--- config.mk ---
export PLATFORM = ihp-sg13g2
export DESIGN_NAME = core_y_drive_sequencer
export DESIGN_NICKNAME = d
export VERILOG_FILES = /design/src/rtl/core_y_drive_sequencer_pkg.sv /design/src/rtl/core_y_drive_sequencer_onehot8_check.sv /design/src/rtl/core_y_drive_sequencer.sv
export SDC_FILE = /design/constraint.sdc
export NUM_CORES = 1
export LEC_CHECK = 0
export ABC_AREA = 1
export BUFFER_PORTS_ARGS = -buffer_cell sg13g2_buf_2
export CORE_MARGIN = 22
export CORE_UTILIZATION = 47
export CTS_CLUSTER_DIAMETER = 120
export DETAILED_ROUTE_END_ITERATION = 10
export GPL_TIMING_DRIVEN = 0
export PLACE_DENSITY = 0.79
export SYNTH_ARGS = -nofsm -noshare
export SYNTH_HDL_FRONTEND = slang
export SYNTH_SLANG_ARGS = --single-unit
--- constraint.sdc ---
create_clock -name CLK -period 2.85 [get_ports CLK]
set_clock_uncertainty 0.05 [all_clocks]
set_input_delay 0.57 -clock CLK [delete_from_list [all_inputs] [get_ports CLK]]
set_output_delay 0.57 -clock CLK [all_outputs]
set_load 0.1 [all_outputs]
--- src/rtl/core_y_drive_sequencer_pkg.sv ---
// Shared definitions for the core Y drive sequencer and its sector-line helpers.
//   - seq_state_t   : sequencer state encoding (IDLE, READ, GAP, RESTORE)
//   - SECTOR_COUNT  : number of one-hot Y/sector select lines
//   - DEFAULT_WIDTH : core word width (two 13-bit syllables + two parity bits)
//   - cnt_width()   : width of a down-counter that can hold max(a, b) - 1
package core_y_drive_sequencer_pkg;

    localparam int SECTOR_COUNT  = 8;
    localparam int DEFAULT_WIDTH = 28;

    typedef enum logic [1:0] {
        ST_IDLE    = 2'd0,
        ST_READ    = 2'd1,
        ST_GAP     = 2'd2,
        ST_RESTORE = 2'd3
    } seq_state_t;

    function automatic int cnt_width(input int a, input int b);
        int m;
        m = (a > b) ? a : b;
        return (m > 1) ? $clog2(m) : 1;
    endfunction

endpackage

--- src/rtl/core_y_drive_sequencer_onehot8_check.sv ---
// onehot8_check: combinational one-hot validity test for an 8-line select bus.
// Shared with the DS/IS sector lines, so it knows nothing about polarity:
// callers invert active-low buses before presenting them.
//   sel   in  8  active-high select lines
//   valid out 1  exactly one line of sel is set
module onehot8_check
    import core_y_drive_sequencer_pkg::*;
(
    input  logic [SECTOR_COUNT-1:0] sel,
    output logic                    valid
);

    localparam logic [SECTOR_COUNT-1:0] ONE = SECTOR_COUNT'(1);

    // x & (x-1) clears the lowest set bit; zero result means at most one bit.
    assign valid = (sel != '0) && ((sel & (sel - ONE)) == '0);

endmodule

--- src/rtl/core_y_drive_sequencer.sv ---
// core_y_drive_sequencer: sequences one destructive-read / restore core cycle
// for the Y line selected by the active-low one-hot sector decode.
//   CLK, RESET      clock; asynchronous active-high reset
//   START           cycle request, sampled only in IDLE
//   WRITE           with START: 1 = store WDATA, 0 = read and restore
//   AY_N [8]        active-low one-hot Y select, sampled with START
//   WDATA [WIDTH]   store data, sampled with START
//   SENSE_IN [WIDTH] sense-amplifier outputs, captured at the sense strobe
//   YRD / YWR [8]   active-high one-hot Y read / write drive
//   INH [WIDTH]     per-bit inhibit during write drive (high blocks a 1)
//   SENSE_STB       sense strobe, last READ cycle
//   RDATA [WIDTH]   word captured at the sense strobe
//   BUSY, DONE, ERR cycle in progress, completion pulse, bad-select pulse
// Every output is a flop loaded from the next-state decode, so nothing on an
// input reaches an output without passing a clock edge.
module core_y_drive_sequencer
    import core_y_drive_sequencer_pkg::*;
#(
    parameter int READ_CYCLES  = 4,
    parameter int WRITE_CYCLES = 4,
    parameter int WIDTH        = DEFAULT_WIDTH
) (
    input  logic                    CLK,
    input  logic                    RESET,
    input  logic                    START,
    input  logic                    WRITE,
    input  logic [SECTOR_COUNT-1:0] AY_N,
    input  logic [WIDTH-1:0]        WDATA,
    input  logic [WIDTH-1:0]        SENSE_IN,
    output logic [SECTOR_COUNT-1:0] YRD,
    output logic [SECTOR_COUNT-1:0] YWR,
    output logic [WIDTH-1:0]        INH,
    output logic                    SENSE_STB,
    output logic [WIDTH-1:0]        RDATA,
    output logic                    BUSY,
    output logic                    DONE,
    output logic                    ERR
);

    localparam int            CW      = cnt_width(READ_CYCLES, WRITE_CYCLES);
    localparam logic [CW-1:0] RD_LOAD = CW'(READ_CYCLES - 1);
    localparam logic [CW-1:0] WR_LOAD = CW'(WRITE_CYCLES - 1);
    localparam logic [CW-1:0] CNT_ONE = CW'(1);

    seq_state_t              state, state_nxt;
    logic [CW-1:0]           cnt, cnt_nxt;
    logic [SECTOR_COUNT-1:0] sel_q, sel_nxt;
    logic [SECTOR_COUNT-1:0] sel_dec;
    logic                    sel_ok;
    logic                    wr_q;
    logic [WIDTH-1:0]        wdata_q;
    logic [WIDTH-1:0]        restore_word;
    logic                    accept, reject, done_nxt;

    assign sel_dec = ~AY_N;

    onehot8_check u_ay_check (
        .sel   (sel_dec),
        .valid (sel_ok)
    );

    // RDATA is already loaded when GAP hands over to RESTORE, so a read
    // cycle restores exactly the word the strobe captured.
    assign restore_word = wr_q ? wdata_q : RDATA;

    always_comb begin
        state_nxt = state;
        cnt_nxt   = cnt;
        sel_nxt   = sel_q;
        accept    = 1'b0;
        reject    = 1'b0;
        done_nxt  = 1'b0;
        unique case (state)
            ST_IDLE: begin
                if (START) begin
                    if (sel_ok) begin
                        accept    = 1'b1;
                        sel_nxt   = sel_dec;
                        state_nxt = ST_READ;
                        cnt_nxt   = RD_LOAD;
                    end else begin
                        reject    = 1'b1;
                    end
                end
            end
            ST_READ: begin
                if (cnt == '0) state_nxt = ST_GAP;
                else           cnt_nxt   = cnt - CNT_ONE;
            end
            ST_GAP: begin
                state_nxt = ST_RESTORE;
                cnt_nxt   = WR_LOAD;
            end
            ST_RESTORE: begin
                if (cnt == '0) begin
                    state_nxt = ST_IDLE;
                    done_nxt  = 1'b1;
                end else begin
                    cnt_nxt   = cnt - CNT_ONE;
                end
            end
            default: state_nxt = ST_IDLE;
        endcase
    end

    always_ff @(posedge CLK or posedge RESET) begin
        if (RESET) begin
            state   <= ST_IDLE;
            cnt     <= '0;
            sel_q   <= '0;
            wr_q    <= 1'b0;
            wdata_q <= '0;
        end else begin
            state <= state_nxt;
            cnt   <= cnt_nxt;
            sel_q <= sel_nxt;
            if (accept) begin
                wr_q    <= WRITE;
                wdata_q <= WDATA;
            end
        end
    end

    // Output flops: decoded from the state being entered, so each output
    // lines up with the cycle its state occupies.
    always_ff @(posedge CLK or posedge RESET) begin
        if (RESET) begin
            YRD       <= '0;
            YWR       <= '0;
            INH       <= '0;
            SENSE_STB <= 1'b0;
            RDATA     <= '0;
            BUSY      <= 1'b0;
            DONE      <= 1'b0;
            ERR       <= 1'b0;
        end else begin
            YRD       <= (state_nxt == ST_READ)    ? sel_nxt       : '0;
            YWR       <= (state_nxt == ST_RESTORE) ? sel_nxt       : '0;
            INH       <= (state_nxt == ST_RESTORE) ? ~restore_word : '0;
            SENSE_STB <= (state_nxt == ST_READ) && (cnt_nxt == '0);
            BUSY      <= (state_nxt != ST_IDLE);
            DONE      <= done_nxt;
            ERR       <= reject;
            // Capture on the edge that closes the strobe cycle; held until
            // the next strobe, including across write cycles.
            if (SENSE_STB) RDATA <= SENSE_IN;
        end
    end

endmodule
Word level (Yosys, flattened, before mapping) --
Cells that the tools add are included.
Word-level totals: word-level logic and storage cells 56, RAM bits 0, latch bits 0, memory bits (read-only) 0, input port bits 68, bits in registers 117, output and inout port bits 76, memories 0
Operators by class: $lt $le $gt $ge 0, bitwise gates (word level) 3, reduce and logical (&&, ||, !) cells 9, $add $sub $neg 2, $mul 0, muxes and demuxes 24, shift-type cells 0, div/mod/pow operators 0, eq/ne operators 5
Operators with widths (number):
- 2-to-1 mux 28 bit | 2
- 2-to-1 mux 8 bit | 5
- NOT 28 bit | 1
- 2-to-1 mux 2 bit | 7
- AND 8 bit | 1
- logical NOT 8 bit | 1
- 2-to-1 mux 1 bit | 8
- NOT 8 bit | 1
- one-hot mux 2 bit (4 select lines) | 1
- nonzero test 8 bit | 1
- subtractor 8 x 1 -> 8 bit (second input constant) | 1
- == test 2 bit (second input constant) | 3
- logical NOT 2 bit | 3
- one-hot mux 2 bit (3 select lines) | 1
- == test 2 x 1 -> 1 bit (second input constant) | 2
- logical AND 1 bit | 2
- nonzero test 2 bit | 1
- OR reduction 2 bit | 1
- subtractor 2 x 1 -> 2 bit (second input constant) | 1

Logic depth before layout (Yosys ltp) --
Gate-level depths: netlist of the first run.
depth in word-level cells 10, depth in mapped cells 12, mapped depth without buffers 10

Hierarchy --
A second synthesis of the first run with hierarchy kept.
Unflattened totals: cell total of the unflattened synthesis 512, area total of the unflattened synthesis 8756.3 um2
Modules (own cells, without submodules):
- core_y_drive_sequencer | instances 1, area an instance 8578.4 um2, cells each 489
- onehot8_check | instances 1, area an instance 177.8 um2, cells each 23

Worst setup path before layout of the first run --
OpenSTA, ideal clock, no wires.
path kind input to register, from in AY_N[0], to reg YRD[0], cell stages on the path 9, setup slack 1304 ps, data arrival time 1373 ps, setup time 123 ps, buffers on the path 2, required time 2677 ps, cell sequence nand2_2 > nor3_2 > a21oi_1 > nor2_2 > nand4_1 > buf_4 > buf_16 > o21ai_1 > nor2_1
Between the ends: word-level cells in the longest chain between the ends 10
RTL lines:
- start: declaration | RTL line core_y_drive_sequencer.sv:27 | input logic [SECTOR_COUNT-1:0] AY_N,
- NOT 8 bit (*) | RTL line core_y_drive_sequencer.sv:55 | assign sel_dec = ~AY_N;
- subtractor 8 x 1 -> 8 bit | RTL line core_y_drive_sequencer_onehot8_check.sv:16 | assign valid = (sel != '0) && ((sel & (sel - ONE)) == '0);
- AND 8 bit | RTL line core_y_drive_sequencer_onehot8_check.sv:16
- logical NOT 8 bit | RTL line core_y_drive_sequencer_onehot8_check.sv:16
- logical AND 1 bit | RTL line core_y_drive_sequencer_onehot8_check.sv:16
- 2-to-1 mux 2 bit | RTL line core_y_drive_sequencer.sv:76 | if (sel_ok) begin
- 2-to-1 mux 2 bit | RTL line core_y_drive_sequencer.sv:75 | if (START) begin
- one-hot mux 2 bit (4 select lines) | RTL line core_y_drive_sequencer.sv:73 | unique case (state)
- == test 2 x 1 -> 1 bit | RTL line core_y_drive_sequencer.sv:137 | YRD <= (state_nxt == ST_READ) ? sel_nxt : '0;
- 2-to-1 mux 8 bit (*) | RTL line core_y_drive_sequencer.sv:137
- end signal: assignment | RTL line core_y_drive_sequencer.sv:137
- end: declaration | RTL line core_y_drive_sequencer.sv:30 | output logic [SECTOR_COUNT-1:0] YRD,
Mark *: on every way between the ends. The rest lies on a longest branch, timed or not. A chain may end at the register's enable or synchronous reset.

Worst setup path in the final report of the first run --
from in AY_N[0], to reg wdata_q[4]
Between the ends: word-level cells in the longest chain between the ends 8
RTL lines:
- NOT 8 bit (*) | RTL line core_y_drive_sequencer.sv:55
- subtractor 8 x 1 -> 8 bit | RTL line core_y_drive_sequencer_onehot8_check.sv:16
- AND 8 bit | RTL line core_y_drive_sequencer_onehot8_check.sv:16
- logical NOT 8 bit | RTL line core_y_drive_sequencer_onehot8_check.sv:16
- logical AND 1 bit (*) | RTL line core_y_drive_sequencer_onehot8_check.sv:16
- 2-to-1 mux 1 bit (*) | RTL line core_y_drive_sequencer.sv:76
- 2-to-1 mux 1 bit (*) | RTL line core_y_drive_sequencer.sv:75
- 2-to-1 mux 1 bit (*) | RTL line core_y_drive_sequencer.sv:73
- end signal: assignment | RTL line core_y_drive_sequencer.sv:112 | wdata_q <= '0;
- end signal: assignment | RTL line core_y_drive_sequencer.sv:119 | wdata_q <= WDATA;
- end: declaration | RTL line core_y_drive_sequencer.sv:51 | logic [WIDTH-1:0] wdata_q;
Marks and branches as above.

==> results_dict.tcl, run 1 <==
set metrics [dict create \
    outcome "complete, but fails checks" \
    violations "fanout limit" \
    clock-sinks 117 \
    clockPowerShare_pct 18.8 \
    synth_area_leaders "dfrbpq_1 (67%), o21ai_1 (7.0%), nand2_1 (6.5%)" \
    cts_resized 0 \
    hold_start "SENSE_IN[11]" \
    seqPwrFrac_pct 44.1 \
    seqCellArea_mm2 0.00573 \
    cp_data_arrival_time_ns 2.04 \
    areaGrowthSynthToFinish_pct 29.2 \
    peakVddDrop_mv 6.47 \
    p_int_mw 4.36 \
    numCtsBuffers 49 \
    clockRootBuffer "buf_4" \
    initial_core_util_pct 48.1 \
    rsz0062_at_grt "false" \
    post_drt_wl_per_cell_um 28.1 \
    cts_max_level 5 \
    core_area_mm2 0.0178 \
    crit_fanout 8 \
    postRouteAntennaNets 0 \
    ys_seq_elements 117 \
    grt_pass1_vias 3949 \
    tightest_slew_ns 0.261 \
    ctsHoldBuffers 0 \
    netlist_instances 441 \
    drtPass1Iterations 4 \
    fmax_mhz 562 \
    hold_viol 0 \
    num-fill-cells 921 \
    clk_latency_ns 0.42 \
    layout_setup_ws_ns 1.07 \
    gp_congestion 0.554 \
    synth_nets 509 \
    fin_nets 743 \
    nWellTaps 0 \
    cp-end-kind "flop" \
    r2r-end "YRD[5]$_DFF_PP0_" \
    min_to "RDATA[11]$_DFFE_PP0P_" \
    grt_max_degree 17 \
    final_max_slew_viol_count 0 \
    min_period_over_period_pct 62.5 \
    overflow 0 \
    p_sw_share_pct 38.7 \
    netlist_area_mm2 0.00858 \
    cts_tree "built" \
    combPwrFrac_pct 37.1 \
    holdWs_ns 0.260 \
    maxCapViolations 0 \
    p_per_area_mw_per_mm2 642 \
    die_h_um 179 \
    cp-start-kind "input port" \
    multi_input_area_mm2 0.00226 \
    postCtsSetupBuffers 0 \
    drive_gt1_share_pct 29.8 \
    via_per_inst 5.39 \
    yosysMostFrequentCell "dfrbpq_1" \
    drt_iter0_drc 149 \
    ys_seq_area_share_pct 66.8 \
    cp_data_required_time_ns 3.10 \
    ys.flop_type "dfrbpq_1" \
    routed_wl_um 19200 \
    setup_viol 0 \
    hold_path_class "input port to flop" \
    r2r-start "state[0]$_DFF_PP0_" \
    synthTopCellsByCount "dfrbpq_1 (117), nand2_1 (77), o21ai_1 (66), inv_1 (58), nor2_1 (52)" \
    worstSetupPathType "input port to flop" \
    design_area_mm2 0.0111 \
    cts.path.max_buffers 3 \
    clkTransAtPathRegs_ns 0.03 \
    reg2reg_depth 10 \
    num_antenna_cells 0 \
    post-route-util_pct 62.1 \
    syn_avg_cell_area_um2 19.5 \
    dpl.hpwl_um 15100 \
    yosysTopAreaCell "dfrbpq_1" \
    min_path_cells 3 \
    remaining_drc_errors 0 \
    drv_fanout 1 \
    die-width_um 179 \
    grt_use_total_pct 8.20 \
    finalPower_mw 7.11 \
    grt_pass1_wl_um 28400 \
    synth.distinct_cells 23 \
    dpl_cell_area_mm2 0.0102 \
    antenna_found_initial 0 \
    yosysTopAreaCellShare_pct 66.8 \
    dieArea_mm2 0.0321 \
    r2r_setup_slack_ns 1.18 \
    boundaryPins 144 \
    min_period_ns 1.78 \
    dr_total_vias 3688 \
    rows 35 \
    slew_headroom_pct 89.6 \
    p_switching_mw 2.75 \
    io_buffer_count 143 \
    yosys_warnings 1 \
    dp_slack_ns 0.625 \
    p_leak_nw 492 \
]
-- cell usage in the layout (no fill, tap or decap), types with 2 or more instances in the layout --
master,count
buf_2,144
dfrbpq_1,117
nand2_1,77
inv_1,69
o21ai_1,66
buf_1,56
nor2_1,52
buf_4,34
mux2_1,29
buf_8,19
nand4_1,4
nand3_1,3
nor2_2,2
nor2b_1,2
xnor2_1,2
-- metrics by stage --
stage / instances / setup TNS (ns)
floorplan: 441 / 0
global placement: 584 / -75.06
detailed placement: 624 / 0
CTS: 684 / 0
global route: 684 / 0
finish: 684 / 0
-- power by group through the flow --
stage / logic (mW) / clock network (mW) / registers (mW)
after floorplan: 0.495 / 0 / 4.68
after global routing: 2.79 / 1.44 / 3.17
after detailed placement: 2.67 / 0 / 3.16
final: 2.64 / 1.34 / 3.14
after global placement: 2.59 / 0 / 3.16
after CTS: 2.67 / 1.35 / 3.14
-- per-layer routing --
metal	global-route usage, %	wire (um)	vias to the layer above
Metal1	-	-	1965
Metal2	20.6	10400	1663
Metal3	13.0	8550	60
Metal4	0.0865	332	0
Metal5	0	0	-
-- worst max path at each step --
stage | from | to | slack (ns) | cells after the start
floorplan | RESET | BUSY$_DFF_PP0_ | 0.02 | 1
global placement | RESET | RDATA[2]$_DFFE_PP0P_ | -0.67 | 2
detailed placement | AY_N[0] | wdata_q[0]$_DFFE_PP0P_ | 0.63 | 10
CTS | AY_N[0] | wdata_q[4]$_DFFE_PP0P_ | 1.07 | 10
global route | AY_N[0] | YRD[2]$_DFF_PP0_ | 0.99 | 12
finish | AY_N[0] | wdata_q[4]$_DFFE_PP0P_ | 1.07 | 10
-- critical path: stages --
cell	delay (ns)
buf_2	0.06
nand2_2	0.07
nor3_2	0.12
nand4_1	0.19
nand4_1	0.10
buf_4	0.12
buf_1	0.22
buf_8	0.14
buf_1	0.22
mux2_1	0.21
-- sequential cells by signal, summed over array words and instances (netlist names), 2 cells and up --
signal,cells
RDATA,28
YWR,8
INH,28
state,2
cnt,2
sel_q,8
YRD,8
wdata_q,28
-- logic make-up (layout without fill, tap and decap cells) --
logic type	count (synthesis)	in the layout	share of synthesized area [%]
AO/OA/AOI/OAI	68	68	7.23
flip-flops	117	117	66.8
multiplexers	29	29	6.13
buffers and inverters	82	325	6.87
AND/OR/NAND/NOR	143	143	12.6
XOR/XNOR	2	2	0.338
-- area by class of cell --
type	instances	share of cell area, %
plain buffers	22	2.31
clock buffers	49	7.73
clock inverters	11	0.540
inverters	60	3.01
multi-input cells	242	20.4
flip-flops and latches	117	51.7
repair buffers	183	14.3
(Power assumes the default switching activity.)
==> run 2, diff against run 1 <==
--- a/config.mk
+++ b/config.mk
@@ -5,14 +5,14 @@
 export SDC_FILE = /design/constraint.sdc
 export NUM_CORES = 1
 export LEC_CHECK = 0
-export ABC_AREA = 1
+export ABC_AREA = 0
 export BUFFER_PORTS_ARGS = -buffer_cell sg13g2_buf_2
 export CORE_MARGIN = 22
-export CORE_UTILIZATION = 47
+export CORE_UTILIZATION = 52
 export CTS_CLUSTER_DIAMETER = 120
 export DETAILED_ROUTE_END_ITERATION = 10
 export GPL_TIMING_DRIVEN = 0
-export PLACE_DENSITY = 0.79
+export PLACE_DENSITY = 0.83
 export SYNTH_ARGS = -nofsm -noshare
 export SYNTH_HDL_FRONTEND = slang
 export SYNTH_SLANG_ARGS = --single-unit
==> constraint.sdc (replaced) <==
create_clock -name CLK -period 1.65 [get_ports CLK]
set_clock_uncertainty 0.05 [all_clocks]
set_input_delay 0.33 -clock CLK [delete_from_list [all_inputs] [get_ports CLK]]
set_output_delay 0.33 -clock CLK [all_outputs]
set_load 0.1 [all_outputs]
==> results_dict.tcl, run 2 <==
set metrics [dict create \
    grt_use_total_pct 8.08 \
    route.metal3.wl_um 7550 \
    areaGrowthSynthToFinish_pct 30.0 \
    cts_tree "built" \
    routed_wl_um 17300 \
    cp-end-kind "flop" \
    num-fill-cells 711 \
    violations "fanout limit" \
    die_h_um 171 \
    initial_core_util_pct 53.0 \
    syn_avg_cell_area_um2 25.4 \
    synth_comb_area_leader "multiplexers" \
    ctsHoldBuffers 0 \
    drive_gt1_share_pct 36.0 \
    netlist_area_mm2 0.00837 \
    drt-metal2-wl_um 9470 \
    synth-compound-area-share_pct 1.06 \
    post-route-util_pct 68.8 \
    slew_headroom_pct 87.8 \
    clkTransAtPathRegs_ns 0.04 \
    boundaryPins 144 \
    antenna_found_initial 0 \
    numCtsBuffers 49 \
    cp_data_required_time_ns 1.90 \
    tightest_slew_ns 0.307 \
    hold_viol 0 \
    yosys_warnings 1 \
    rsz0062_at_grt "false" \
    cp-start-kind "input port" \
    p_per_area_mw_per_mm2 1150 \
    postRouteAntennaNets 0 \
    hold_path_class "input port to flop" \
    netlist_instances 330 \
    holdWs_ns 0.0296 \
    reg2reg_depth 8 \
    cts.path.max_buffers 3 \
    clk_latency_ns 0.42 \
    synth_mux_area_share_pct 20.2 \
    synth_nets 398 \
    clockRootBuffer "buf_4" \
    instances_no_fill 569 \
    final_cell_mix "buf_2 (149), dfrbpq_1 (117), mux2_1 (93)" \
    drv_fanout 1 \
    num_antenna_cells 0 \
    final_max_slew_viol_count 0 \
    via_per_inst 5.51 \
    synthTopCellsByCount "dfrbpq_1 (117), mux2_1 (93), nor2_1 (49), inv_1 (24), buf_1 (12)" \
    r2r_setup_slack_ns 0.20 \
    outcome "complete, but fails checks" \
    remaining_drc_errors 0 \
    synthSimpleGateAreaFrac_pct 6.70 \
    gp_congestion 0.578 \
    min_period_ns 1.54 \
    synth.distinct_cells 20 \
    layout_commonest_cell "buf_2" \
    rows 33 \
    yosysTopAreaCellShare_pct 68.5 \
    core_area_mm2 0.0158 \
    ys_seq_elements 117 \
    multi_input_area_mm2 0.00237 \
    ys_seq_area_share_pct 68.5 \
    post_drt_wl_per_cell_um 30.3 \
    drt_iter0_drc 115 \
    dpl.hpwl_um 13300 \
    overflow 0 \
    r2r-start "state[0]$_DFF_PP0_" \
    drtPass1Iterations 4 \
    seqCellArea_mm2 0.00573 \
    worstSetupPathType "input port to flop" \
    fin_nets 628 \
    metal4_length_um 243 \
    peakVddDrop_mv 11.7 \
    min_period_over_period_pct 93.1 \
    nWellTaps 0 \
    dieArea_mm2 0.0292 \
    dr_total_vias 3137 \
    clock-sinks 117 \
    crit_end "wdata_q[10]$_DFFE_PP0P_" \
    r2r-end "INH[24]$_DFF_PP0_" \
    dp.cells 508 \
    finalPower_mw 12.6 \
    grt_max_degree 17 \
    grt_pass1_wl_um 25600 \
    ys.flop_type "dfrbpq_1" \
    cts_max_level 5 \
    fmax_mhz 651 \
    io_buffer_count 143 \
    maxCapViolations 0 \
    die-width_um 171 \
    setup_viol 0 \
    cp_data_arrival_time_ns 1.78 \
    crit_start "AY_N[3]" \
    yosysTopAreaCell "dfrbpq_1" \
    crit_fanout 8 \
    yosysMostFrequentCell "dfrbpq_1" \
    synth_area_leaders "dfrbpq_1 (68%), mux2_1 (20%), nor2_1 (4.2%)" \
    layout_top_registers "INH: 28 flops, RDATA: 28 flops, wdata_q: 28 flops" \
    synth_xor_area_share_pct 0.173 \
    p_leak_nw 388 \
    grt_pass1_vias 3423 \
    tns_ns 0 \
    min_path_cells 2 \
]
## run 2: power breakdown
group	internal (mW)	switching (mW)
sequential	5.28	0.322
combinational	1.23	3.43
clock	1.46	0.852
## run 2: kinds of logic after synthesis
family | Yosys count
AND/OR/NAND/NOR | 70
multiplexers | 93
flip-flops | 117
buffers and inverters | 40
XOR/XNOR | 1
AO/OA/AOI/OAI | 9
## run 2: final cells by class
cell class | instances | area share (%)
flip-flops and latches | 117 | 52.7
multi-input cells | 173 | 21.8
repair buffers | 179 | 14.5
clock buffers | 49 | 7.87
plain buffers | 16 | 1.45
inverters | 24 | 1.22
clock inverters | 11 | 0.550
## run 2: what timing repair did
item / 4_1_cts / 5_1_grt
setup buffers: 0 / 1
resized for setup: 2 / 5
endpoints found under the hold margin: 0 / 0
pin swaps: 0 / 1
setup endpoints to repair: 33 / 40
## run 2: critical path, cell delays in order
cell and delay (ns):
buf_2 0.07, nand4_1 0.13, buf_4 0.12, nor4_1 0.22, nor4_2 0.12, a21o_1 0.14, buf_4 0.09, buf_2 0.15
buf_8 0.11, buf_2 0.14, mux2_1 0.16
## run 2: worst min-delay path by stage
stage	slack, ns	startpoint	end
final	0.03	START	ERR$_DFF_PP0_
after floorplan	0.23	cnt[1]$_DFF_PP0_	SENSE_STB$_DFF_PP0_
after detailed placement	0.25	cnt[1]$_DFF_PP0_	SENSE_STB$_DFF_PP0_
after global placement	0.23	cnt[1]$_DFF_PP0_	SENSE_STB$_DFF_PP0_
after global routing	0.0009	START	ERR$_DFF_PP0_
after CTS	0.02	START	ERR$_DFF_PP0_
## run 2: through the flow
stage / instance area (um^2) / setup slack, ns
floorplan: 8370 / 0.0364
global placement: 9670 / -0.346
detailed placement: 9920 / -0.528
CTS: 10900 / 0.0178
global route: 10900 / 0.0142
finish: 10900 / 0.113
## run 2: metal layers
metal / vias up / global-route usage [%] / share of wire, %
Metal1: 1675 / - / -
Metal2: 1413 / 21.0 / 55
Metal3: 49 / 12.4 / 44
Metal4: 0 / 0 / 1.4
Metal5: - / 0 / 0
